This run uses the IHP SG13G2 PDK with a modified .lib file. The gates' delay, capacitance and power values were changed, so the results differ from those of the original IHP SG13G2. The other PDK files (.lef, .gds, wire RC) are unchanged.

**src/rtl/hazard_controller.sv**
```systemverilog
`default_nettype none
// ============================================================================
// Module      : hazard_controller
// Description : Pipeline hazard sequencer for the 5-stage RV32 core. Detects
//               load-use, ID-stage branch operand hazards and memory-busy
//               freezes; drives pipeline enables, bubble and flush; counts
//               stall and flush cycles with saturating counters.
// Revision    : 1.0 - initial release
// ============================================================================
module hazard_controller #(
    parameter int CNT_W = 16
) (
    input  logic             clk,
    input  logic             rst,
    input  logic [4:0]       id_rs1,
    input  logic [4:0]       id_rs2,
    input  logic             id_use_rs1,
    input  logic             id_use_rs2,
    input  logic             id_is_branch,
    input  logic [4:0]       idex_rd,
    input  logic             idex_rw,
    input  logic             idex_mr,
    input  logic [4:0]       exmem_rd,
    input  logic             exmem_mr,
    input  logic             mispredict,
    input  logic             mem_busy,
    output logic             pc_write,
    output logic             ifid_write,
    output logic             pipe_write,
    output logic             idex_bubble,
    output logic             ifid_flush,
    output logic [CNT_W-1:0] stall_cnt,
    output logic [CNT_W-1:0] flush_cnt
);

    localparam logic [CNT_W-1:0] c_CNT_MAX = {CNT_W{1'b1}};

    typedef enum logic [0:0] {
        ST_RUN    = 1'b0,
        ST_STALL2 = 1'b1
    } state_t;

    state_t r_state;

    logic w_hit_ex;
    logic w_hit_mem;
    logic w_lu;
    logic w_ba;
    logic w_bl;
    logic w_bm;
    logic w_hazard;

    // Register-match detection against the ID/EX and EX/MEM destinations; x0 never matches
    always_comb begin
        w_hit_ex  = (id_use_rs1 && (idex_rd != 5'd0) && (id_rs1 == idex_rd)) ||
                    (id_use_rs2 && (idex_rd != 5'd0) && (id_rs2 == idex_rd));
        w_hit_mem = (id_use_rs1 && (exmem_rd != 5'd0) && (id_rs1 == exmem_rd)) ||
                    (id_use_rs2 && (exmem_rd != 5'd0) && (id_rs2 == exmem_rd));
        w_lu      = !id_is_branch && idex_mr && w_hit_ex;
        w_ba      = id_is_branch && idex_rw && !idex_mr && w_hit_ex;
        w_bl      = id_is_branch && idex_mr && w_hit_ex;
        w_bm      = id_is_branch && exmem_mr && w_hit_mem;
        w_hazard  = w_lu || w_ba || w_bl || w_bm;
    end

    // Output decode: reset and memory freeze dominate, then stalls, then flush
    always_comb begin
        pc_write    = 1'b1;
        ifid_write  = 1'b1;
        pipe_write  = 1'b1;
        idex_bubble = 1'b0;
        ifid_flush  = 1'b0;
        if (rst || mem_busy) begin
            pc_write   = 1'b0;
            ifid_write = 1'b0;
            pipe_write = 1'b0;
        end else if ((r_state == ST_STALL2) || w_hazard) begin
            // Mispredict is deliberately ignored here; the branch re-resolves after the stall
            pc_write    = 1'b0;
            ifid_write  = 1'b0;
            idex_bubble = 1'b1;
        end else if (mispredict) begin
            ifid_flush = 1'b1;
        end
    end

    // Stall sequencing FSM and saturating performance counters; all frozen by mem_busy
    always_ff @(posedge clk or posedge rst) begin
        if (rst) begin
            r_state   <= ST_RUN;
            stall_cnt <= '0;
            flush_cnt <= '0;
        end else if (!mem_busy) begin
            case (r_state)
                ST_RUN:    r_state <= w_bl ? ST_STALL2 : ST_RUN;
                ST_STALL2: r_state <= ST_RUN;
                default:   r_state <= ST_RUN;
            endcase
            if (idex_bubble && (stall_cnt != c_CNT_MAX)) begin
                stall_cnt <= stall_cnt + 1'b1;
            end
            if (ifid_flush && (flush_cnt != c_CNT_MAX)) begin
                flush_cnt <= flush_cnt + 1'b1;
            end
        end
    end

endmodule
`default_nettype wire

```
**config.mk**
```make
export PLATFORM = ihp-sg13g2
export DESIGN_NAME = hazard_controller
export DESIGN_NICKNAME = d
export VERILOG_FILES = /design/src/rtl/hazard_controller.sv
export SDC_FILE = /design/constraint.sdc
export NUM_CORES = 1
export LEC_CHECK = 0
export ABC_AREA = 1
export BUFFER_PORTS_ARGS = -buffer_cell sg13g2_buf_4
export CORE_UTILIZATION = 58
export DETAILED_ROUTE_END_ITERATION = 6
export LIB_FILES = /design/modified/sg13g2_stdcell_typ_1p20V_25C.lib
export PLACE_DENSITY = 0.89
export SYNTH_ARGS = -nofsm -noshare
export SYNTH_HDL_FRONTEND = slang
export SYNTH_SLANG_ARGS = --single-unit
```
**constraint.sdc**
```tcl
create_clock -name clk -period 3.5 [get_ports clk]
set_input_delay 0.175 -clock clk [delete_from_list [all_inputs] [get_ports clk]]
set_output_delay 0.175 -clock clk [all_outputs]
set_load 0.01 [all_outputs]
```
**ihp-sg13g2_excerpts/config.mk**
```make
# Some lines of ihp-sg13g2/config.mk
# A value set with ?= is a default, which the design's own settings replace.
export DONT_USE_CELLS += \
sg13g2_lgcp_1 \
sg13g2_sighold \
sg13g2_slgcp_1 \
sg13g2_dfrbp_2
export MIN_ROUTING_LAYER    ?= Metal2
export MAX_ROUTING_LAYER    ?= Metal5
```
**ihp-sg13g2_excerpts/tech.lef**
```lef
# Some lines of ihp-sg13g2/lef/sg13g2_tech.lef
LAYER Metal2
  TYPE ROUTING ;
  DIRECTION VERTICAL ;
  PITCH 0.48 ;
  WIDTH 0.20 ;
END Metal2
LAYER Metal3
  TYPE ROUTING ;
  DIRECTION HORIZONTAL ;
  PITCH 0.42 ;
  WIDTH 0.20 ;
END Metal3
LAYER Metal4
  TYPE ROUTING ;
  DIRECTION VERTICAL ;
  PITCH 0.48 ;
  WIDTH 0.20 ;
END Metal4
LAYER Metal5
  TYPE ROUTING ;
  DIRECTION HORIZONTAL ;
  PITCH 0.42 ;
  WIDTH 0.20 ;
END Metal5
# Some lines of ihp-sg13g2/lef/sg13g2_stdcell.lef
SITE CoreSite
  CLASS CORE ;
  SIZE 0.48 BY 3.78 ;
END CoreSite
```
**ihp-sg13g2_excerpts/setRC.tcl**
```tcl
# Some lines of ihp-sg13g2/setRC.tcl
# Resistance in kohm and capacitance in pF, per um of wire. Final timing uses extracted values instead.
set_layer_rc -layer Metal2 -resistance 2.53519E-03 -capacitance 1.69121E-04
set_layer_rc -layer Metal3 -resistance 1.54329E-03 -capacitance 1.82832E-04
set_layer_rc -layer Metal4 -resistance 6.31424E-04 -capacitance 1.66454E-04
set_layer_rc -layer Metal5 -resistance 6.84051E-04 -capacitance 8.57431E-05
set_wire_rc -signal -resistance 2.07259E-03 -capacitance 1.73072E-04
set_wire_rc -clock -resistance 2.48603E-03 -capacitance 1.44812E-04
```
**ihp-sg13g2_excerpts/modified/cells.lib**
```liberty
/* modified .lib: these are not the original PDK's values */
/* An excerpt, not the whole library; the values are the modified ones that the flow read. It holds,
   for a selection of cell families, the type with the most total area after synthesis (run 1). Some
   cells of the worst setup path after layout (run 1) are included. Delay tables are given for some
   arcs of that path, cut to the rows and columns near its slews and loads. Further tables are
   examples, with their first few index points only. Everything else is left out. */
/* /design/modified/sg13g2_stdcell_typ_1p20V_25C.lib (modified) */
library (sg13g2_stdcell_typ_1p20V_25C) {
  delay_model : table_lookup;
  capacitive_load_unit (1,pf);
  leakage_power_unit : "1pW";
  time_unit : "1ns";
  voltage_unit : "1V";
  input_threshold_pct_fall : 50;
  input_threshold_pct_rise : 50;
  nom_voltage : 1.2;
  output_threshold_pct_fall : 50;
  output_threshold_pct_rise : 50;
  slew_lower_threshold_pct_fall : 20;
  slew_lower_threshold_pct_rise : 20;
  slew_upper_threshold_pct_fall : 80;
  slew_upper_threshold_pct_rise : 80;
  power_lut_template (POWER_7x7ds1) {
    variable_1 : input_transition_time;
    variable_2 : total_output_net_capacitance;
  }
  lu_table_template (TIMING_DELAY_7x7ds1) {
    variable_1 : input_net_transition;
    variable_2 : total_output_net_capacitance;
  }
  power_lut_template (passive_POWER_7x1ds1) {
    variable_1 : input_transition_time;
  }
  cell (sg13g2_a21oi_1) {
    area : 9.072;
    cell_leakage_power : 105.319;
    pin (Y) {
      direction : "output";
      function : "!((A1*A2)+B1)";
      max_capacitance : 0.3;
      timing () {
        related_pin : "A1";
        timing_sense : negative_unate;
        timing_type : combinational;
        cell_rise (TIMING_DELAY_7x7ds1) {
          index_1 ("0.0186, 0.0966");
          index_2 ("0.001, 0.0234, 0.039");
          values ( \
            "0.0680198, 0.259119, 0.389667", \
            "0.105339, 0.306185, 0.437348" \
          );
        }
      }
    }
    pin (A1) {
      direction : "input";
      capacitance : 0.00268239;
      rise_capacitance : 0.00265747;
      fall_capacitance : 0.00270731;
    }
    pin (A2) {
      direction : "input";
      capacitance : 0.00271405;
      rise_capacitance : 0.00275528;
      fall_capacitance : 0.00267281;
    }
    pin (B1) {
      direction : "input";
      capacitance : 0.00256168;
      rise_capacitance : 0.00262443;
      fall_capacitance : 0.00249893;
    }
  }
  cell (sg13g2_buf_1) {
    area : 7.2576;
    pin (X) {
      direction : "output";
      function : "A";
      max_capacitance : 0.3;
      timing () {
        related_pin : "A";
        timing_sense : positive_unate;
        timing_type : combinational;
        cell_fall (TIMING_DELAY_7x7ds1) {
          index_1 ("0.0186, 0.0966, 0.174");
          index_2 ("0.001, 0.0234, 0.039, 0.0648");
          values ( \
            "0.0758856, 0.155363, 0.205595, 0.288242", \
            "0.123093, 0.204676, 0.255002, 0.337716", \
            "0.151806, 0.235388, 0.285872, 0.368806" \
          );
        }
      }
    }
    pin (A) {
      direction : "input";
      capacitance : 0.00208232;
      rise_capacitance : 0.00210931;
      fall_capacitance : 0.00205533;
    }
  }
  cell (sg13g2_buf_8) {
    area : 23.5872;
    cell_leakage_power : 533.371;
    pin (X) {
      direction : "output";
      function : "A";
      max_capacitance : 2.4;
    }
    pin (A) {
      direction : "input";
      capacitance : 0.00788052;
      rise_capacitance : 0.00801214;
      fall_capacitance : 0.0077489;
    }
  }
  cell (sg13g2_dfrbpq_1) {
    area : 48.9888;
    cell_leakage_power : 301.204;
    pin (Q) {
      direction : "output";
      function : "IQ";
      max_capacitance : 0.3;
      timing () {
        related_pin : "CLK";
        timing_sense : non_unate;
        timing_type : rising_edge;
        cell_rise (TIMING_DELAY_7x7ds1) {
          index_1 ("0.0186, 0.0966");
          index_2 ("0.001, 0.0234");
          values ( \
            "0.226652, 0.321256", \
            "0.28113, 0.376568" \
          );
        }
      }
    }
    pin (CLK) {
      direction : "input";
      capacitance : 0.00246502;
      rise_capacitance : 0.00264272;
      fall_capacitance : 0.00225769;
      internal_power () {
        rise_power (passive_POWER_7x1ds1) {
          index_1 ("0.0186, 0.0966");
          values ( \
            "0.0187796, 0.0181228" \
          );
        }
      }
    }
    pin (D) {
      direction : "input";
      capacitance : 0.00126346;
      rise_capacitance : 0.00125448;
      fall_capacitance : 0.00127245;
    }
    pin (RESET_B) {
      direction : "input";
      capacitance : 0.00452713;
      rise_capacitance : 0.00453597;
      fall_capacitance : 0.00451976;
    }
    ff (IQ,IQN) {
      clear : "RESET_B'";
      clocked_on : "CLK";
      next_state : "D";
    }
  }
  cell (sg13g2_inv_1) {
    area : 5.4432;
    cell_leakage_power : 41.5821;
    pin (Y) {
      direction : "output";
      function : "!(A)";
      max_capacitance : 0.3;
      timing () {
        related_pin : "A";
        timing_sense : negative_unate;
        timing_type : combinational;
        cell_rise (TIMING_DELAY_7x7ds1) {
          index_1 ("0.0186, 0.0966");
          index_2 ("0.001, 0.0234, 0.039");
          values ( \
            "0.0316696, 0.130741, 0.197331", \
            "0.0613434, 0.196164, 0.265407" \
          );
        }
      }
      internal_power () {
        related_pin : "A";
        rise_power (POWER_7x7ds1) {
          index_1 ("0.0186, 0.0966");
          index_2 ("0.001, 0.0234");
          values ( \
            "0.0027027, 0.0034755", \
            "0.0027019, 0.00304531" \
          );
        }
      }
    }
    pin (A) {
      direction : "input";
      capacitance : 0.00286745;
      rise_capacitance : 0.0029192;
      fall_capacitance : 0.00281571;
    }
  }
  cell (sg13g2_nand2_1) {
    area : 7.2576;
    cell_leakage_power : 60.1217;
    pin (Y) {
      direction : "output";
      function : "!(A*B)";
      max_capacitance : 0.3;
    }
    pin (A) {
      direction : "input";
      capacitance : 0.00297251;
      rise_capacitance : 0.00301547;
      fall_capacitance : 0.00292955;
    }
    pin (B) {
      direction : "input";
      capacitance : 0.00306746;
      rise_capacitance : 0.00318891;
      fall_capacitance : 0.00294601;
    }
  }
  cell (sg13g2_nand2_2) {
    area : 10.8864;
    pin (Y) {
      direction : "output";
      function : "!(A*B)";
      max_capacitance : 0.6;
      timing () {
        related_pin : "A";
        timing_sense : negative_unate;
        timing_type : combinational;
        cell_fall (TIMING_DELAY_7x7ds1) {
          index_1 ("0.0186, 0.0966, 0.174, 0.3294");
          index_2 ("0.001, 0.0468, 0.078");
          values ( \
            "0.044692, 0.206864, 0.313926", \
            "0.0783494, 0.273515, 0.381878", \
            "0.0973396, 0.331407, 0.446418", \
            "0.1229, 0.422491, 0.556939" \
          );
        }
      }
    }
    pin (A) {
      direction : "input";
      capacitance : 0.00575937;
      rise_capacitance : 0.00585475;
      fall_capacitance : 0.005664;
    }
    pin (B) {
      direction : "input";
      capacitance : 0.00588452;
      rise_capacitance : 0.00613088;
      fall_capacitance : 0.00563817;
    }
  }
  cell (sg13g2_nor2_1) {
    area : 7.2576;
    cell_leakage_power : 88.7281;
    pin (Y) {
      direction : "output";
      function : "!(A+B)";
      max_capacitance : 0.3;
      timing () {
        related_pin : "B";
        timing_sense : negative_unate;
        timing_type : combinational;
        cell_rise (TIMING_DELAY_7x7ds1) {
          index_1 ("0.0186, 0.0966, 0.174");
          index_2 ("0.001, 0.0234");
          values ( \
            "0.0393425, 0.186351", \
            "0.0647333, 0.225539", \
            "0.0784484, 0.262458" \
          );
        }
      }
      internal_power () {
        related_pin : "B";
        rise_power (POWER_7x7ds1) {
          index_1 ("0.0186, 0.0966, 0.174");
          index_2 ("0.001, 0.0234, 0.039");
          values ( \
            "0.00229732, 0.00272701, 0.00272959", \
            "0.00221153, 0.00246651, 0.00250304", \
            "0.00237001, 0.00244376, 0.00246334" \
          );
        }
      }
    }
    pin (A) {
      direction : "input";
      capacitance : 0.00273661;
      rise_capacitance : 0.00271096;
      fall_capacitance : 0.00276226;
    }
    pin (B) {
      direction : "input";
      capacitance : 0.00262715;
      rise_capacitance : 0.00269349;
      fall_capacitance : 0.00256081;
    }
  }
  cell (sg13g2_nor2_2) {
    area : 10.8864;
    pin (Y) {
      direction : "output";
      function : "!(A+B)";
      max_capacitance : 0.3;
      timing () {
        related_pin : "B";
        timing_sense : negative_unate;
        timing_type : combinational;
        cell_rise (TIMING_DELAY_7x7ds1) {
          index_1 ("0.0966, 0.174, 0.3294");
          index_2 ("0.001, 0.0234, 0.039, 0.0648");
          values ( \
            "0.0572592, 0.147899, 0.199717, 0.283311", \
            "0.0689821, 0.17939, 0.235792, 0.321688", \
            "0.0852396, 0.227547, 0.296023, 0.393241" \
          );
        }
      }
    }
    pin (A) {
      direction : "input";
      capacitance : 0.00522299;
      rise_capacitance : 0.00518184;
      fall_capacitance : 0.00526414;
    }
    pin (B) {
      direction : "input";
      capacitance : 0.00504389;
      rise_capacitance : 0.00517601;
      fall_capacitance : 0.00491176;
    }
  }
  cell (sg13g2_nor2b_2) {
    area : 12.7008;
    pin (Y) {
      direction : "output";
      function : "!(A+!B_N)";
      max_capacitance : 0.6;
      timing () {
        related_pin : "A";
        timing_sense : negative_unate;
        timing_type : combinational;
        cell_rise (TIMING_DELAY_7x7ds1) {
          index_1 ("0.0186, 0.0966, 0.174");
          index_2 ("0.001, 0.0468");
          values ( \
            "0.0341013, 0.185279", \
            "0.0569489, 0.22449", \
            "0.0684906, 0.261762" \
          );
        }
      }
    }
    pin (A) {
      direction : "input";
      capacitance : 0.00510449;
      rise_capacitance : 0.00524518;
      fall_capacitance : 0.0049638;
    }
    pin (B_N) {
      direction : "input";
      capacitance : 0.00241242;
      rise_capacitance : 0.00245252;
      fall_capacitance : 0.00237233;
    }
  }
  cell (sg13g2_xnor2_1) {
    area : 14.5152;
    cell_leakage_power : 112.965;
    pin (Y) {
      direction : "output";
      function : "!(A^B)";
      max_capacitance : 0.3;
      timing () {
        related_pin : "A";
        timing_sense : non_unate;
        timing_type : combinational;
        cell_rise (TIMING_DELAY_7x7ds1) {
          index_1 ("0.0186, 0.0966, 0.174");
          index_2 ("0.001, 0.0234");
          values ( \
            "0.0854019, 0.292672", \
            "0.128642, 0.343175", \
            "0.155504, 0.386796" \
          );
        }
      }
    }
    pin (A) {
      direction : "input";
      capacitance : 0.00584666;
      rise_capacitance : 0.00588118;
      fall_capacitance : 0.00581214;
    }
    pin (B) {
      direction : "input";
      capacitance : 0.00529184;
      rise_capacitance : 0.00531399;
      fall_capacitance : 0.00526969;
    }
  }
}
```
The following results are with the modified .lib, not the original.
==> The excerpt's cells in the synthesized netlist (run 1) <==
{ "synth_cell_usage": {"columns": ["cell", "n", "total_area_um2"], "rows": [
  ["dfrbpq_1", 33, 1616.6],
  ["nor2_1", 109, 791.1],
  ["inv_1", 45, 244.9],
  ["xnor2_1", 10, 145.2],
  ["nand2_1", 14, 101.6],
  ["nand2_2", 9, 98.0],
  ["buf_8", 4, 94.3],
  ["a21oi_1", 9, 81.6],
  ["nor2b_2", 6, 76.2],
  ["buf_1", 3, 21.8],
  ["nor2_2", 2, 21.8],
  ["types not in the excerpt (11)", 74, 771.1],
  ["total", 318, 4064.2]
]} }

==> Cell delays on the worst setup path of the routed design (run 1) <==
Extracted parasitics: loads include the wires, and delays are computed at the effective capacitance, not at the whole load.
{ "layout_launch": {"kind": "register -> register", "launch_clock_arrival_ns": 0.3273} }
{ "layout_path_arcs": {"columns": ["cell", "pins", "edges", "input_wire_delay_ns", "input_slew_ns", "fanout", "load_cap_pF", "cell_delay_ns"], "rows": [
  ["dfrbpq_1", "CLK->Q", "rise->rise", 0.0000, 0.0537, 4, 0.0166, 0.3173],
  ["nor2b_2", "B_N->Y", "rise->rise", 0.0000, 0.1094, 3, 0.0149, 0.1796],
  ["nand2_2", "A->Y", "rise->fall", 0.0002, 0.0898, 2, 0.0115, 0.1193],
  ["nor2b_2", "A->Y", "fall->rise", 0.0002, 0.0897, 3, 0.0154, 0.1069],
  ["nand2_2", "A->Y", "rise->fall", 0.0002, 0.0975, 2, 0.0098, 0.1164],
  ["nor2b_2", "A->Y", "fall->rise", 0.0001, 0.0851, 3, 0.0158, 0.1067],
  ["nand2_2", "A->Y", "rise->fall", 0.0002, 0.0985, 3, 0.0122, 0.1269],
  ["nor3_2", "C->Y", "fall->rise", 0.0001, 0.0951, 3, 0.0161, 0.1547],
  ["nand2_2", "A->Y", "rise->fall", 0.0002, 0.1542, 4, 0.0173, 0.1723],
  ["nor4_2", "D->Y", "fall->rise", 0.0001, 0.1322, 3, 0.0176, 0.2192],
  ["nand2_2", "A->Y", "rise->fall", 0.0002, 0.2306, 3, 0.0147, 0.1840],
  ["nor2_2", "B->Y", "fall->rise", 0.0002, 0.1385, 7, 0.0304, 0.1891],
  ["nor2_2", "B->Y", "rise->fall", 0.0005, 0.1680, 6, 0.0230, 0.1217],
  ["buf_1", "A->X", "fall->fall", 0.0001, 0.0922, 8, 0.0316, 0.2282],
  ["nor2_1", "B->Y", "fall->rise", 0.0003, 0.1495, 1, 0.0040, 0.0974],
  ["nor2_1", "B->Y", "rise->fall", 0.0000, 0.0805, 1, 0.0030, 0.0500]
]} }
{ "layout_path_end": {"arrival_time_ns": 2.8196, "t_required_ns": 3.6646, "setup_slack_ns": 0.8450} }

The following results are with the modified .lib, not the original.
==> results of run 1 <==
[worst min-delay path: cells and delay by family]
kind            cells  cell delay, ns
compound gates      1            0.12
buf+inv             2            0.14
[sequential cells by signal (all words and copies together) (netlist names)]
name / cells
flush_cnt: 16
r_state: 1
stall_cnt: 16
[metrics by stage]
stage	worst slack [ns]	std cells	hold WS (ns)	instance area [um^2]	power (uW)
finish	0.845	407	0.147	5200	2130
global placement	1.00	391	0.426	5010	1790
floorplan	1.30	318	0.362	4060	1460
CTS	0.874	407	0.139	5200	2140
global route	0.552	407	0.130	5200	2210
detailed placement	0.885	391	0.434	5010	1810
[area by class of cell]
class | instances | area [um^2]
Clock buffer | 16 | 194
Fill cell | 303 | 1390
Inverter | 47 | 259
Multi-Input combinational cell | 231 | 2070
Sequential cell | 33 | 1620
Timing Repair Buffer | 80 | 1060
[placed cells by master (no fill, tap or decap), types with 9 or more instances in the layout]
cell      count
nor2_1      109
buf_4        75
inv_1        45
nor3_1       34
dfrbpq_1     33
nand2_1      14
buf_1        14
xnor2_1      10
nand2_2       9
a21oi_1       9
[power groups by stage]
stage,registers [uW],logic [uW],clock network (uW)
finish,1230,561,344
global route,1240,609,366
CTS,1230,568,348
detailed placement,1240,565,0
global placement,1240,556,0
floorplan,1250,209,0
[routing by layer]
metal   GRT usage [%]  routed length, um  vias to the layer above
Metal5              0                  0                        -
Metal4              0                150                        0
Metal3           11.7               3290                       29
Metal2           22.2               4820                      938
Metal1              -                  -                     1189
[worst paths after layout]
path	startpoint	end	slack, ns	depth (start not counted)
setup / recovery	stall_cnt[1]	stall_cnt[1]	0.85	15
hold / removal	mem_busy	r_state	0.15	3
setup reg to reg	stall_cnt[1]	stall_cnt[1]	0.85	15
hold reg to reg	flush_cnt[3]	flush_cnt[3]	0.45	2
max in group asynchronous	rst	stall_cnt[4]	2.21	5
min in group asynchronous	rst	r_state	0.31	2
[logic make-up after synthesis]
family                    count (synthesis)  synth area share (%)
AOI/OAI and AO/OA                        10                  2.28
DFF                                      33                  39.8
and+or+nand+nor                         207                  43.7
buffers and inverters                    54                  9.24
xor gates and xnor gates                 14                  5.00
==> out/metrics.csv, run 1 <==
stage,metric,value,unit
status,status,completed,
timing,worst rel slew slack,87.0,%
clocking,CTS max path bufs,2,
clocking,number of clock sinks,33,
worst_setup_path,CP startpoint kind,flip-flop,
global_route,GRT overflow,0,
clocking,TritonCTS clock tree,done,
floorplanning,# rows,21,
route,initial DRC count,101,
worst_setup_path,Buf/Inv on CP,1,
finish,Final Util,78.9,%
yosys,Synth Net Count,348,
route,vias per cell,5.30,
floorplanning,Die Area,14100,um^2
clocking,PostCTS Resize Cnt,0,
finish,share of cells above drive strength 1,26.3,%
clocking,post-CTS setup buffer count,0,
timing,RSZ-0062 raised after global routing,false,
worst_setup_path,WP data required,3.66,ns
finish,synthesis-to-layout area growth,28.0,%
yosys,Mapped Area,4060,um^2
yosys,Synth cell types,22,
worst_setup_path,crit-path most repeated cell,nand2_2,
yosys,"flops & latches, synth",33,
yosys,Synth area leader,dfrbpq_1,
yosys,Ys Warns,1,
route,ANT nets after route,0,
yosys,"top cells by area, synth","dfrbpq_1 40%, nor2_1 19%, nor3_1 7.6%",
timing,final setup TNS,0,ns
clocking,Root Driver,buf_4,
power_and_ir_drop,Power Density,410,nW/um^2
job,max cap viols,0,
worst_setup_path,CP top delay family,simple AND/OR/NAND/NOR gates,
timing,Final Hold Fails,0,
worst_setup_path,slowest CP cell,dfrbpq_1,
timing,Worst Skew,0.00491,ns
yosys,most common cell in the netlist,nor2_1,
worst_setup_path,Worst Setup End Kind,flip-flop,
finish,Diodes inserted,0,
global_route,vias in the first global route,2137,
power_and_ir_drop,sw power,355,uW
global_route,largest net degree at the start of global routing,9,
floorplanning,initial core utilization,61.7,%
place,port buffer count,66,
yosys,most instantiated cells after synthesis,"109 x nor2_1, 45 x inv_1, 34 x nor3_1, 33 x dfrbpq_1, 14 x nand2_1",
timing,FMAX,377,MHz
route,average wire per standard cell,20.3,um
floorplanning,I/O pin cnt,67,
route,Routed WL,8260,um
place,gp weighted congestion,0.507,
floorplanning,Core Region,6590,um^2
global_route,Global Route Usage Sum,8.17,%
yosys,Avg Inst Size Synth,12.8,um^2
yosys,post-synth top area share,39.8,%
floorplanning,tapcell count,0,
timing,worst-margin pin slew,0.325,ns
clocking,H-tree depth,3,
worst_setup_path,CP Max Fanout,8,
floorplanning,Die H,119,um
power_and_ir_drop,Comb pwr share,26.3,%
route,drt first pass iters,4,
power_and_ir_drop,proportion of power drawn by the clock network,16.1,%
finish,Final nets,432,
yosys,Cells after Synth,318,
min_path,type of the most critical hold path,in2reg,
worst_setup_path,CP Class,reg2reg,
route,DRC viols,0,
worst_setup_path,critical path arrival,2.82,ns
place,hpwl dp,6930,um
worst_setup_path,crit-path max cell delay,0.32,ns
yosys,Main synth FF type,dfrbpq_1,
timing,pins over their fanout limit,0,
timing,clock period minus worst slack,2.65,ns
route,Vias,2156,
clocking,Post-CTS Hold Buffers,0,
clocking,clock latency on the worst-skew pair,0.33,ns
clocking,Num CTS Buffers,9,
global_route,first-pass GRT wire length,13000,um
power_and_ir_drop,Switching Share,16.7,%
yosys,register area share after synthesis,39.8,%
clocking,clk slew on worst S/H paths,0.06,ns
power_and_ir_drop,Seq pwr share,57.5,%
power_and_ir_drop,Peak VDD IR,2.90,mV
timing,crit share post-route,75.9,%
power_and_ir_drop,Pleak,0.106,uW
power_and_ir_drop,Internal,1780,uW
worst_setup_path,"Critical Path, Cell by Cell","nor2b_2, nand2_2, nor2b_2, nand2_2, nor2b_2, nand2_2, nor3_2, nand2_2, nor4_2, nand2_2, nor2_2, nor2_2, buf_1, nor2_1, nor2_1",
timing,final slew viol count,0,
floorplanning,Die Wd,119,um
timing,Setup-failing EPs final,0,
global_route,initial antenna violation count,0,
(Power assumes the default switching activity.)
==> inputs of run 2 (changes only) <==
CORE_UTILIZATION = 54   (was 58)
PLACE_DENSITY = 0.84   (was 0.89)
clock period = 2.6 ns   (was 3.5 ns; I/O delays follow)
The following results are with the modified .lib, not the original.
==> run 2 against run 1 <==
Effect of this change: sequential cell count is the same; wire length grew 0.71%; clock power grew 35%; core utilization shrank 3.2 points; setup slack lost 0.68 ns; clock skew grew 0.0011 ns; critical endpoint is now stall_cnt[5]; global-route usage shrank 0.29 points.
==> out/metrics.csv, run 2 (synthesized netlist as in run 1, its figures left out) <==
stage,metric,value,unit,change
min_path,hold path depth,3,,unchanged
min_path,"Endpoint, Worst Hold",r_state,,
finish,fillers,339,,+12%
timing,RSZ-0062 raised after global routing,true,,
clocking,H-tree depth,3,,unchanged
finish,share of cells above drive strength 1,27.4,%,+1.1 points
clocking,Post-CTS Hold Buffers,0,,unchanged
global_route,Global Route Usage Sum,7.88,%,-0.29 points
floorplanning,Die H,122,um,+2.6%
worst_setup_path,CP startpoint kind,flip-flop,,
place,dpl cells,394,,+0.77%
place,DP Worst Slack,0.124,ns,-0.760 ns
global_route,largest net degree at the start of global routing,9,,unchanged
timing,Setup-failing EPs final,0,,unchanged
finish,"commonest non-fill, non-tap cell in the layout",nor2_1,,
floorplanning,Die Area,14800,um^2,+5.2%
worst_setup_path,CP Class,reg2reg,,
floorplanning,# rows,22,,+4.8%
clocking,Root Driver,buf_4,,
floorplanning,initial core utilization,56.6,%,-5.1 points
timing,setup ws final,0.161,ns,-0.684 ns
global_route,first-pass GRT wire length,13100,um,+0.77%
timing,Worst Skew,0.00602,ns,+0.00111 ns
floorplanning,I/O pin cnt,67,,unchanged
clocking,clock latency on the worst-skew pair,0.34,ns,about the same
clocking,CTS max path bufs,2,,unchanged
worst_setup_path,critical path arrival,2.61,ns,-0.21 ns
route,DRC viols,0,,unchanged
min_path,type of the most critical hold path,in2reg,,
route,drt first pass iters,4,,unchanged
clocking,clk slew on worst S/H paths,0.06,ns,about the same
route,average wire per standard cell,19.2,um,-5.6%
route,ANT nets after route,0,,unchanged
power_and_ir_drop,Peak VDD IR,11.2,mV,+290%
clocking,number of clock sinks,33,,unchanged
job,max cap viols,0,,unchanged
timing,worst-margin pin slew,0.313,ns,-0.0119 ns
global_route,initial antenna violation count,0,,unchanged
global_route,vias in the first global route,2229,,+4.3%
finish,largest registers,"flush_cnt: 16 flops, stall_cnt: 16 flops, r_state: 1 flops",,
timing,worst rel slew slack,87.5,%,+0.47 points
finish,Diodes inserted,0,,unchanged
worst_setup_path,path depth of the worst reg2reg path,15,,unchanged
floorplanning,Core Region,7190,um^2,+9.0%
finish,synthesis-to-layout area growth,33.8,%,
power_and_ir_drop,Power Density,536,nW/um^2,+31%
worst_setup_path,Critical R2R Launch,stall_cnt[1],,
place,port buffer count,66,,unchanged
timing,pins over their fanout limit,0,,unchanged
route,Routed WL,8320,um,+0.71%
finish,"commonest cells after routing, fill and taps aside","109 x nor2_1, 76 x buf_4, 45 x inv_1",,
worst_setup_path,WP data required,2.78,ns,-0.88 ns
worst_setup_path,Worst R2R End,stall_cnt[5],,
min_path,critical hold path startpoint,mem_busy,,
clocking,TritonCTS clock tree,done,,
timing,clock period minus worst slack,2.44,ns,-0.216 ns
timing,crit share post-route,93.8,%,+18 points
floorplanning,tapcell count,0,,unchanged
worst_setup_path,R2R Setup Slk,0.16,ns,-0.68 ns
finish,"Cell Count, Final, Fillers Out",434,,+6.6%
timing,final slew viol count,0,,unchanged
timing,WHS,0.0990,ns,-0.0483 ns
timing,FMAX,410,MHz,+8.9%
floorplanning,Die Wd,122,um,+2.6%
global_route,GRT overflow,0,,unchanged
status,status,completed,,
finish,Reg area,1630,um^2,+0.56%
finish,area of the multi-input gates,2070,um^2,unchanged
timing,Final Hold Fails,0,,unchanged
route,vias per cell,5.27,,-0.44%
worst_setup_path,CP Max Fanout,6,,-2
finish,Final Util,75.7,%,-3.2 points
route,initial DRC count,108,,+6.9%
place,gp weighted congestion,0.515,,+1.5%
place,hpwl dp,6560,um,-5.3%
power_and_ir_drop,Pleak,0.129,uW,+21%
worst_setup_path,Worst Setup End Kind,flip-flop,,
clocking,Num CTS Buffers,9,,unchanged
route,Vias,2289,,+6.2%
finish,Final nets,459,,+6.3%
-- run 2: worst max path at each step --
| stage | from | end | slack (ns) | cells past startpoint |
|---|---|---|---|---|
| floorplan | flush_cnt[0] | flush_cnt[11] | 0.40 | 13 |
| global placement | stall_cnt[1] | stall_cnt[0] | 0.26 | 14 |
| detailed placement | stall_cnt[0] | stall_cnt[0] | 0.12 | 15 |
| CTS | stall_cnt[0] | stall_cnt[7] | 0.08 | 15 |
| global route | stall_cnt[1] | stall_cnt[5] | -0.05 | 15 |
| finish | stall_cnt[1] | stall_cnt[5] | 0.16 | 15 |
-- run 2: report_power, final --
part | internal, uW | total [uW] | switching, uW
combinational | 529 | 788 | 258
sequential | 1550 | 1660 | 112
clock | 346 | 466 | 120
-- run 2: what timing repair did --
item | 4_1_cts | 5_1_grt
setup buffers | 0 | 24
resized for setup | 0 | 14
endpoints found under the setup margin | 0 | 26
-- run 2: critical path, cell delays in order, from the launching register on --
cell and delay (ns):
dfrbpq_2 0.31, nor2b_2 0.17, nand2_2 0.12, nor2b_2 0.09, nand2_2 0.11, nor2b_2 0.10, nand2_2 0.13, nor3_2 0.17
nand2_2 0.17, nor4_2 0.23, nand2_2 0.18, nor2_2 0.13, nor2_2 0.08, buf_2 0.16, nor2_1 0.09, nor2_1 0.05
-- run 2: cell type report --
type | instances | area share (%)
Timing Repair Buffer | 107 | 23.7
Clock buffer | 16 | 3.57
Multi-Input combinational cell | 231 | 38.1
Inverter | 47 | 4.77
Sequential cell | 33 | 29.9
-- run 2: routing by layer --
metal / up-vias / wire, um / global-route usage [%] / part of all wire [%]
Metal1: 1243 / - / - / -
Metal2: 960 / 4250 / 19.4 / 51
Metal3: 84 / 3590 / 12.6 / 43
Metal4: 2 / 478 / 0.354 / 5.7
Metal5: - / 2 / 0 / 0.024
-- run 2: stage by stage --
stage | setup TNS [ns] | instance area, um^2 | total power, uW
after floorplan | 0 | 4060 | 1960
after global placement | 0 | 5030 | 2410
after detailed placement | 0 | 5030 | 2430
after CTS | 0 | 5220 | 2890
after global routing | -0.376 | 5440 | 3030
final | 0 | 5440 | 2910
